<file path="config.mk">
export PLATFORM = ihp-sg13g2
export DESIGN_NAME = ins_controller
export DESIGN_NICKNAME = d
export VERILOG_FILES = /design/src/rtl/ins_controller.sv
export SDC_FILE = /design/constraint.sdc
export NUM_CORES = 1
export LEC_CHECK = 0
export BUFFER_PORTS_ARGS = -buffer_cell sg13g2_buf_2
export CORE_ASPECT_RATIO = 0.75
export CORE_UTILIZATION = 57
export DETAILED_ROUTE_END_ITERATION = 12
export PLACE_DENSITY_LB_ADDON = 0.3
export SLEW_MARGIN = 30
export SYNTH_ARGS = -nofsm -noshare
export SYNTH_HDL_FRONTEND = slang
export SYNTH_SLANG_ARGS = --single-unit
</file>
<file path="constraint.sdc">
create_clock -name clk -period 2.8 [get_ports clk]
set_input_delay 0.56 -clock clk [delete_from_list [all_inputs] [get_ports clk]]
set_output_delay 0.56 -clock clk [all_outputs]
set_load 0.05 [all_outputs]
</file>
<file path="src/rtl/ins_controller.sv">
`default_nettype none
// ============================================================================
//  Module   : ins_controller
//  Purpose  : Multi-cycle control FSM for the 8-bit core. Sequences
//             fetch / decode / execute / memory / writeback, drives the PC,
//             IR, register file, ALU and a req/ack memory port, counts
//             retired instructions and latches a fault on memory timeout.
//  Ports    : clk, rst (async, active-high)
//             start                  - leave IDLE
//             opcode, rt_rd, rs      - decoder fields
//             zero                   - datapath zero flag (sampled in EXEC)
//             mem_ack / mem_req,
//             mem_we, addr_sel       - shared memory port
//             ir_load, pc_load,
//             pc_src, reg_we,
//             reg_wsel, alu_op,
//             wb_sel                 - datapath controls
//             halted, fault          - stop status
//             instr_count            - saturating retired-instruction count
//             state_dbg              - current state encoding
//  Revision : 1.0 - initial release
// ============================================================================
module ins_controller #(
   parameter int TIMEOUT = 15,
   parameter int CNT_W   = 16
) (
   input  logic             clk,
   input  logic             rst,
   input  logic             start,
   input  logic [2:0]       opcode,
   input  logic             rt_rd,
   input  logic             rs,
   input  logic             zero,
   input  logic             mem_ack,
   output logic             mem_req,
   output logic             mem_we,
   output logic             addr_sel,
   output logic             ir_load,
   output logic             pc_load,
   output logic             pc_src,
   output logic             reg_we,
   output logic             reg_wsel,
   output logic             alu_op,
   output logic [1:0]       wb_sel,
   output logic             halted,
   output logic             fault,
   output logic [CNT_W-1:0] instr_count,
   output logic [2:0]       state_dbg
);

   typedef enum logic [2:0] {
      S_IDLE   = 3'd0,
      S_FETCH  = 3'd1,
      S_DECODE = 3'd2,
      S_EXEC   = 3'd3,
      S_MEM    = 3'd4,
      S_WB     = 3'd5,
      S_HALT   = 3'd6
   } state_t;

   localparam logic [2:0] c_op_add  = 3'b000;
   localparam logic [2:0] c_op_sub  = 3'b001;
   localparam logic [2:0] c_op_ldi  = 3'b010;
   localparam logic [2:0] c_op_ld   = 3'b011;
   localparam logic [2:0] c_op_st   = 3'b100;
   localparam logic [2:0] c_op_beqz = 3'b101;
   localparam logic [2:0] c_op_jmp  = 3'b110;

   localparam logic [7:0]       c_tmo_max = 8'(TIMEOUT);
   localparam logic [CNT_W-1:0] c_cnt_max = '1;

   state_t           state_q, state_d;
   logic [7:0]       tmo_q, tmo_d;
   logic             fault_q, fault_d;
   logic [CNT_W-1:0] cnt_q, cnt_d;
   logic             w_retire_halt;

   // rs only steers the datapath address mux (via addr_sel); the FSM itself
   // never needs its value.
   logic w_unused_rs;
   assign w_unused_rs = rs;

   always_comb begin
      state_d       = state_q;
      tmo_d         = tmo_q;
      fault_d       = fault_q;
      w_retire_halt = 1'b0;
      mem_req       = 1'b0;
      mem_we        = 1'b0;
      addr_sel      = 1'b0;
      ir_load       = 1'b0;
      pc_load       = 1'b0;
      pc_src        = 1'b0;
      reg_we        = 1'b0;
      reg_wsel      = 1'b0;
      alu_op        = 1'b0;
      wb_sel        = 2'b00;
      halted        = 1'b0;

      case (state_q)
         S_IDLE: begin
            if (start) begin
               state_d = S_FETCH;
               tmo_d   = 8'd0;
            end
         end

         S_FETCH: begin
            mem_req = 1'b1;
            // An ack arriving on the final allowed cycle still completes.
            if (mem_ack) begin
               ir_load = 1'b1;
               state_d = S_DECODE;
            end else if (tmo_q == c_tmo_max) begin
               state_d = S_HALT;
               fault_d = 1'b1;
            end else begin
               tmo_d = tmo_q + 8'd1;
            end
         end

         S_DECODE: begin
            if (opcode == 3'b111) begin
               state_d       = S_HALT;
               w_retire_halt = 1'b1;
            end else begin
               state_d = S_EXEC;
            end
         end

         S_EXEC: begin
            case (opcode)
               c_op_add, c_op_sub: begin
                  alu_op  = (opcode == c_op_sub);
                  state_d = S_WB;
               end
               c_op_ldi: state_d = S_WB;
               c_op_ld, c_op_st: begin
                  state_d = S_MEM;
                  tmo_d   = 8'd0;
               end
               c_op_beqz: begin
                  pc_load = 1'b1;
                  pc_src  = zero;
                  state_d = S_FETCH;
                  tmo_d   = 8'd0;
               end
               c_op_jmp: begin
                  pc_load = 1'b1;
                  pc_src  = 1'b1;
                  state_d = S_FETCH;
                  tmo_d   = 8'd0;
               end
               // HALT is diverted in DECODE; reaching here means the
               // decoder fields changed mid-instruction, so stop safely.
               default: state_d = S_HALT;
            endcase
         end

         S_MEM: begin
            mem_req  = 1'b1;
            addr_sel = 1'b1;
            mem_we   = (opcode == c_op_st);
            if (mem_ack) begin
               if (opcode == c_op_st) begin
                  pc_load = 1'b1;
                  state_d = S_FETCH;
                  tmo_d   = 8'd0;
               end else begin
                  state_d = S_WB;
               end
            end else if (tmo_q == c_tmo_max) begin
               state_d = S_HALT;
               fault_d = 1'b1;
            end else begin
               tmo_d = tmo_q + 8'd1;
            end
         end

         S_WB: begin
            reg_we   = 1'b1;
            reg_wsel = rt_rd;
            pc_load  = 1'b1;
            alu_op   = (opcode == c_op_sub);
            if (opcode == c_op_ldi)
               wb_sel = 2'b01;
            else if (opcode == c_op_ld)
               wb_sel = 2'b10;
            else
               wb_sel = 2'b00;
            state_d = S_FETCH;
            tmo_d   = 8'd0;
         end

         S_HALT: begin
            halted = 1'b1;
         end

         // Unused encoding 7 falls back to IDLE.
         default: state_d = S_IDLE;
      endcase

      cnt_d = cnt_q;
      if ((pc_load || w_retire_halt) && (cnt_q != c_cnt_max))
         cnt_d = cnt_q + 1'b1;
   end

   always_ff @(posedge clk or posedge rst) begin
      if (rst) begin
         state_q <= S_IDLE;
         tmo_q   <= 8'd0;
         fault_q <= 1'b0;
         cnt_q   <= '0;
      end else begin
         state_q <= state_d;
         tmo_q   <= tmo_d;
         fault_q <= fault_d;
         cnt_q   <= cnt_d;
      end
   end

   assign fault       = fault_q;
   assign instr_count = cnt_q;
   assign state_dbg   = state_q;

endmodule
`default_nettype wire

</file>
=== Word level (Yosys, flattened, before mapping) ===
Index checks and enable logic that the tools add are counted.

* Output and inout port bits: 32
* Register bits after elaboration: 28

* Add/sub/neg operators: 2
* Equality and inequality tests: 19
* Reductions and logical operators: 14
* Multiplexer cells: 36
* Bitwise gates (word level): 2

{| class="wikitable"
|+ Operators with widths
! operator !! count
|-
| 8-bit two-way mux || 6
|-
| 8-bit one-hot mux with 5 select lines || 1
|-
| 3-bit == test (second input constant) || 7
|-
| 3-bit one-hot mux with 7 select lines || 1
|-
| 3-bit two-way mux || 6
|-
| 16-bit by 1-bit adder with 16-bit output (second input constant) || 1
|-
| 16-bit != test (second input constant) || 1
|-
| 1-bit two-way mux || 15
|-
| 3-bit by 2-bit == test with 1-bit output (second input constant) || 4
|-
| 3-bit one-hot mux with 3 select lines || 1
|-
| 8-bit by 1-bit adder with 8-bit output (second input constant) || 1
|-
| 8-bit by 4-bit == test with 1-bit output (second input constant) || 1
|-
| 2-bit OR reduction || 4
|-
| 3-bit by 1-bit == test with 1-bit output (second input constant) || 2
|-
| 3-bit zero test || 2
|-
| 2-bit two-way mux || 3
|-
| 2-bit != test (second input constant) || 3
|-
| 5-bit AND reduction || 1
|-
| 5-bit nonzero test || 1
|-
| 1-bit one-hot mux with 2 select lines || 2
|-
| 4-bit OR reduction || 1
|-
| 3-bit != test (second input constant) || 1
|-
| 1-bit one-hot mux with 3 select lines || 1
|-
| 3-bit AND reduction || 1
|-
| 5 further kinds || 6
|}

=== Depth between registers and ports, before layout ===
Gate-level depths: netlist of the first run.

* Word-level depth: 6
* Gate-level depth with buffers: 8
* Gate-level depth less buffers: 5

=== Least setup slack after synthesis of the first run ===
OpenSTA, ideal clock, no wires.

* Kind: flip-flop to output port
* From: register state_q[2], in the netlist state_dbg[2]
* To: output wb_sel[0]
* Data required time: 2.240 ns
* Cell stages (with the launch flop): 5
* Data arrival time: 1.363 ns
* Slack: 0.877 ns
* Buffers on the path: 1
* Path through: dfrbpq_1 -> buf_8 -> nor2b_1 -> nand2_1 -> nor4_1

* Cells in the longest elaborated chain, start to end: 2

{| class="wikitable"
|+ Ends and longest elaborated chain
! element !! line !! RTL
|-
| start, declared || 72 || <nowiki>state_t state_q, state_d;</nowiki>
|-
| start signal, assigned || 215 || <nowiki>state_q <= state_d;</nowiki>
|-
| 3-bit == test || 100 || <nowiki>case (state_q)</nowiki>
|-
| 2-bit two-way mux || 100 ||
|-
| end, declared || 44 || <nowiki>output logic [1:0] wb_sel,</nowiki>
|}

No other way between the ends.

=== Final worst setup path of the first run ===
* From: input mem_ack
* To: output pc_load

* Cells in the longest elaborated chain, start to end: 2

{| class="wikitable"
|+ Ends and longest elaborated chain
! element !! line !! RTL
|-
| start, declared || 34 || <nowiki>input logic mem_ack,</nowiki>
|-
| 1-bit two-way mux || 164 || <nowiki>if (mem_ack) begin</nowiki>
|-
| 1-bit one-hot mux with 3 select lines || 100 ||
|-
| end, declared || 39 || <nowiki>output logic pc_load,</nowiki>
|}

No other way between the ends.

==> flow_metrics.env, run 1 <==
export IMPL_final_nets=263
export IMPL_min_delay_path_depth=1
export IMPL_antenna_left=0
export IMPL_path_class="input pin to primary output"
export IMPL_ioPinCount=42
export IMPL_cap_violations=0
export IMPL_timing_fmax_mhz=538.3
export IMPL_portBuffers=40
export IMPL_p_int_mw=0.8789
export IMPL_syn_num_nets=215
export IMPL_yosys_area_top_type_share_pct=42.21
export IMPL_drc_errors=0
export IMPL_switching_share_pct=35.96
export IMPL_route_metal4_wl_um=128
export IMPL_hp_class="register to register"
export IMPL_worstPathCellList="buf_2, nor2b_1, nand4_1, nand3_1, buf_2"
export IMPL_die_area_um2=12270
export IMPL_initial_utilization_pct=61.84
export IMPL_yosys_area_top_type="dfrbpq_1"
export IMPL_p_leak_nw=120.1
export IMPL_avgSynthCellArea_um2=15.85
export IMPL_rsz0062_at_grt="no"
export IMPL_crit_top_cell="buf_2"
export IMPL_path_delay_family="simple AND/OR/NAND/NOR gates"
export IMPL_first_pass_iters=4
export IMPL_vias=1588
export IMPL_path_clk_slew_ns=0.05
export IMPL_grt_antenna_before_repair=0
export IMPL_synth_seq_cells=28
export IMPL_slowest_delay_ns=0.21
export IMPL_seqCellArea_um2=1372
export IMPL_cp_required_ns=2.24
export IMPL_fillers=286
export IMPL_fin_setup_tns_ns=0
export IMPL_cts_buffers=5
export IMPL_hold_buffers=0
export IMPL_clockPowerShare_pct=10.3
export IMPL_gp_congestion=0.4759
export IMPL_place_hpwl_um=4638
export IMPL_path_max_fanout=6
export IMPL_grtUsageTotal_pct=6.703
export IMPL_critPathBufInv=2
export IMPL_multi_input_area_um2=1604
export IMPL_tightest_slew_ns=0.4044
export IMPL_area_growth_pct=9.045
export IMPL_power_switching_mw=0.4935
export IMPL_netlist_area_um2=3250
export IMPL_drive_above_1_share_pct=19.52
export IMPL_n_tap_cell=0
export IMPL_die_w_um=122.2
export IMPL_power_frac_seq_pct=48.9
export IMPL_htree_levels=2
export IMPL_ff2ff_path_depth=7
export IMPL_cts_sinks=28
export IMPL_grt_ovfl_total=0
export IMPL_post_cts_resized_instances=0
export IMPL_yosysSeqAreaShare_pct=42.21
export IMPL_cts_root_buf="buf_4"
export IMPL_final_max_slew_viol_count=0
export IMPL_drtIter0Drc=99
export IMPL_cpMaxStageDelayCell="nand4_1"
export IMPL_min_from="fault"
export IMPL_drv_fanout=0
export IMPL_synthFlopType="dfrbpq_1"
export IMPL_wl_metal3_um=2522
export IMPL_period_share_pct=66.34
export IMPL_yosys_top_cells_count="dfrbpq_1, nand3_1, nand2_1"
export IMPL_wirelength_um=5661
export IMPL_fp_row_count=16
export IMPL_power_frac_comb_pct=40.8
export IMPL_finalHoldViolations=0
export IMPL_dp_cells=246
export IMPL_critPathArrivalTime_ns=1.30
export IMPL_die_y_um=100.4
export IMPL_worst_setup_path_start_kind="input pin"
export IMPL_ir_drop_v=0.004010
export IMPL_route_top_layer_used="Metal4"
export IMPL_power_density_nw_per_um2=387.3
export IMPL_fin_worst_skew_ns=0.004072
export IMPL_clockBufferDepth=2
export IMPL_end_kind="primary output"
export IMPL_grt_pass1_wl_um=9352
export IMPL_postCtsSetupBuffers=0
export IMPL_fin_util_pct=67.44
export IMPL_r2r_end="instr_count[6]"
export IMPL_via_per_inst=6.327
export IMPL_cts_tree="built"
export IMPL_synthTopCellsByArea="dfrbpq_1, xnor2_1, nand3_1, nand4_1, o21ai_1"
export IMPL_core_um2=5255
export IMPL_yosysUniqueCellTypes=28
export IMPL_final_cells=251
export IMPL_r2r_start="state_dbg[2]"
export IMPL_grt_pass1_vias=1614
export IMPL_grt_max_degree=9
export IMPL_clk_latency_ns=0.19
export IMPL_hold_end="fault"
export IMPL_diodes=0
export IMPL_reg2reg_slack_ns=1.19
export IMPL_relSlewSlack_pct=83.87
export IMPL_syn_inst=205
export IMPL_layout_min_cycle_time_ns=1.858
export IMPL_wl_per_cell_um=22.55
export IMPL_setup_viol=0
export IMPL_ys_warn_count=1
export IMPL_outcome="completed"
export IMPL_metal2Wirelength_um=3010
export IMPL_yosysMostFrequentCell="dfrbpq_1"
==> layout by cell type (no fill, tap or decap), types with 5 or more instances in the layout <==
| master | instances |
|---|---|
| nand3_1 | 23 |
| buf_1 | 10 |
| nand4_1 | 13 |
| nor2b_1 | 6 |
| a21oi_1 | 6 |
| a22oi_1 | 5 |
| inv_1 | 11 |
| dfrbpq_1 | 28 |
| xnor2_1 | 15 |
| buf_4 | 5 |
| buf_2 | 40 |
| nand2_1 | 17 |
| nor2_1 | 12 |
| mux2_1 | 5 |
| and2_1 | 12 |
| o21ai_1 | 14 |
| nor4_1 | 5 |
==> power groups by stage <==
stage	Sequential, mW	Combinational (mW)	Clock, mW
finish	0.671	0.560	0.141
global route	0.678	0.613	0.158
CTS	0.672	0.559	0.147
detailed placement	0.679	0.559	0
global placement	0.675	0.552	0
floorplan	0.755	0.418	0
==> how the worst max path moves through the flow <==
stage,startpoint,to,slack (ns),cells after the start
final,mem_ack,pc_load,0.94,5
after global routing,mem_ack,pc_load,0.90,5
after CTS,mem_ack,pc_load,0.96,5
after detailed placement,mem_ack,instr_count[6],0.95,7
after global placement,mem_ack,pc_load,0.96,5
after floorplan,state_dbg[2],wb_sel[0],0.88,4
==> logic make-up (layout without fill, tap and decap cells) <==
| logic type | count (synthesis) | in the layout | synth area share (%) |
|---|---|---|---|
| multiplexers | 5 | 5 | 2.792 |
| AO/OA/AOI/OAI | 28 | 28 | 8.426 |
| flip-flops | 28 | 28 | 42.21 |
| XOR/XNOR | 16 | 16 | 7.147 |
| AND/OR/NAND/NOR | 108 | 108 | 30.99 |
| buffers and inverters | 20 | 66 | 8.432 |
==> layer usage <==
layer | track usage (%) | vias to the layer above
Metal5 | 0 | -
Metal4 | 0.07921 | 0
Metal3 | 10.73 | 33
Metal2 | 16.75 | 721
Metal1 | - | 834
==> stage by stage <==
step           hold WS, ns  instance area, um^2  power [mW]  setup slack, ns
2_1_floorplan       0.2722                 3250       1.173           0.8769
3_3_place_gp        0.2735                 3471       1.227           0.9587
3_5_place_dp        0.2799                 3471       1.237           0.9540
4_1_cts             0.2933                 3544       1.378           0.9621
5_1_grt             0.3140                 3544       1.449           0.8955
6_report            0.2866                 3544       1.372           0.9424
==> state kept, by name, summed over array words and instances (netlist names) <==
| signal | flops |
|---|---|
| instr_count | 16 |
| state_dbg | 3 |
| fault | 1 |
| tmo_q | 8 |
==> final cells by class <==
type | instances | area share (%)
sequential | 28 | 38.71
multi-input combinational | 157 | 45.26
inverter | 11 | 1.690
clock buffer | 5 | 2.048
timing repair buffer | 50 | 12.29
==> worst reg2reg max path: stages, from the launching register on <==
cell	delay (ns)
dfrbpq_1	0.23
buf_1	0.19
nor2b_2	0.19
nand4_1	0.19
nand4_1	0.22
buf_1	0.20
nand4_1	0.15
xnor2_1	0.12
No activity file was read; power rests on OpenSTA's default activity.
==> run 2: changes to the inputs <==
CORE_UTILIZATION = 55   (was 57)
clock period = 1.9 ns   (was 2.8 ns; I/O delays follow)
==> flow_metrics.env, run 2 (synthesis gave the netlist of run 1 again) <==
export IMPL_postCtsSetupBuffers=0
export IMPL_setup_viol=0
export IMPL_path_clk_slew_ns=0.05
export IMPL_power_total_mw=2.032
export IMPL_core_um2=5675
export IMPL_initial_utilization_pct=57.26
export IMPL_period_share_pct=82.91
export IMPL_dpl_cell_area_um2=3478
export IMPL_final_area_um2=3551
export IMPL_layout_setup_ws_ns=0.3247
export IMPL_final_common_cell="buf_2"
export IMPL_fillers=302
export IMPL_largest_register_ffs=16
export IMPL_clk_latency_ns=0.20
export IMPL_grt_pass1_wl_um=9388
export IMPL_grt_antenna_before_repair=0
export IMPL_worst_setup_path_start_kind="register"
export IMPL_rsz0062_at_grt="no"
export IMPL_n_tap_cell=0
export IMPL_path_max_fanout=8
export IMPL_grt_ovfl_total=0
export IMPL_first_pass_iters=4
export IMPL_pre_cts_ws_ns=0.2122
export IMPL_fin_worst_skew_ns=0.005039
export IMPL_hp_class="register to register"
export IMPL_slowest_delay_ns=0.25
export IMPL_fp_row_count=17
export IMPL_cts_sinks=28
export IMPL_place_hpwl_um=4532
export IMPL_drtIter0Drc=117
export IMPL_grtUsageTotal_pct=6.264
export IMPL_cp_required_ns=1.98
export IMPL_post_cts_resized_instances=0
export IMPL_htree_levels=2
export IMPL_cts_tree="built"
export IMPL_ff2ff_path_depth=8
export IMPL_gp_congestion=0.5014
export IMPL_layout_common_cells="buf_2, dfrbpq_1, nand3_1, nand2_1, xnor2_1"
export IMPL_final_nets=264
export IMPL_area_growth_pct=9.269
export IMPL_antenna_left=0
export IMPL_cap_violations=0
export IMPL_p_leak_nw=149.9
export IMPL_final_max_slew_viol_count=0
export IMPL_grt_max_degree=9
export IMPL_die_area_um2=12570
export IMPL_tightest_slew_ns=0.3238
export IMPL_fin_setup_tns_ns=0
export IMPL_relSlewSlack_pct=87.09
export IMPL_ir_drop_v=0.006578
export IMPL_r2r_start="state_dbg[1]"
export IMPL_wl_per_cell_um=22.38
export IMPL_layout_min_cycle_time_ns=1.575
export IMPL_cts_buffers=5
export IMPL_outcome="completed"
export IMPL_grt_pass1_vias=1591
export IMPL_wirelength_um=5640
export IMPL_hold_buffers=0
export IMPL_drc_errors=0
export IMPL_drv_fanout=0
export IMPL_vias=1569
export IMPL_min_delay_path_depth=1
export IMPL_die_w_um=123.8
export IMPL_ioPinCount=42
export IMPL_finalHoldViolations=0
export IMPL_path_class="register to register"
export IMPL_min_from="fault"
export IMPL_power_density_nw_per_um2=572.2
export IMPL_diodes=0
export IMPL_timing_fmax_mhz=634.8
export IMPL_startpoint="state_dbg[1]"
export IMPL_clockBufferDepth=2
export IMPL_end_kind="register"
export IMPL_cpMaxStageDelayCell="dfrbpq_1"
export IMPL_drive_above_1_share_pct=19.44
export IMPL_cts_root_buf="buf_4"
export IMPL_die_y_um=101.6
export IMPL_critPathArrivalTime_ns=1.65
export IMPL_via_per_inst=6.226
export IMPL_portBuffers=40
export IMPL_worstPathCellList="buf_1, nor2b_1, nand4_1, nand4_1, buf_1, buf_1, nand3_1, xnor2_1"
export IMPL_crit_top_cell="buf_1"
run 2: cell count changes in the layout (fill, tap and decap cells not counted), sizes merged:
cell,previous run,this run
buf,55,56
run 2: layer usage:
metal	vias to the layer above	GRT usage, %	share of wire, %	wire length, um
Metal1	833	-	-	-
Metal2	709	15.15	53	3003
Metal3	27	10.48	45	2543
Metal4	0	0	1.6	92
Metal5	-	0	0	0
run 2: final cells by class:
type	count	area, um^2	area share [%]
clock buffer	5	72.58	2.044
inverter	11	59.88	1.686
multi-input combinational	157	1604	45.17
sequential	28	1372	38.63
timing repair buffer	51	442.7	12.47
run 2: worst max-delay path: cells and delay by family, from the launching register on:
family / cells / cell delay (ns)
and+or+nand+nor: 4 / 0.64
buffers and inverters: 3 / 0.45
DFF: 1 / 0.25
xor gates and xnor gates: 1 / 0.12
run 2: final timing paths:
kind	to	slack [ns]
worst max-delay path	instr_count[5]	0.32
worst min-delay path	fault	0.29
worst max register to register	instr_count[5]	0.32
worst min register to register	fault	0.29
max in group asynchronous	instr_count[1]	1.12
min in group asynchronous	instr_count[6]	0.50
run 2: metrics by stage:
step                utilization (%)  cells  hold WS (ns)
floorplan                         -    205        0.2722
global placement              61.29    247        0.2727
detailed placement            61.29    247        0.2764
CTS                           62.56    252        0.2926
global route                  62.56    252        0.3060
finish                        62.56    252        0.2882
run 2: power by group:
part           switching (mW)  internal [mW]  total [mW]
logic                   0.538          0.275       0.813
clock network           0.116         0.0973       0.214
registers              0.0802          0.925        1.00
total                   0.735           1.30        2.03
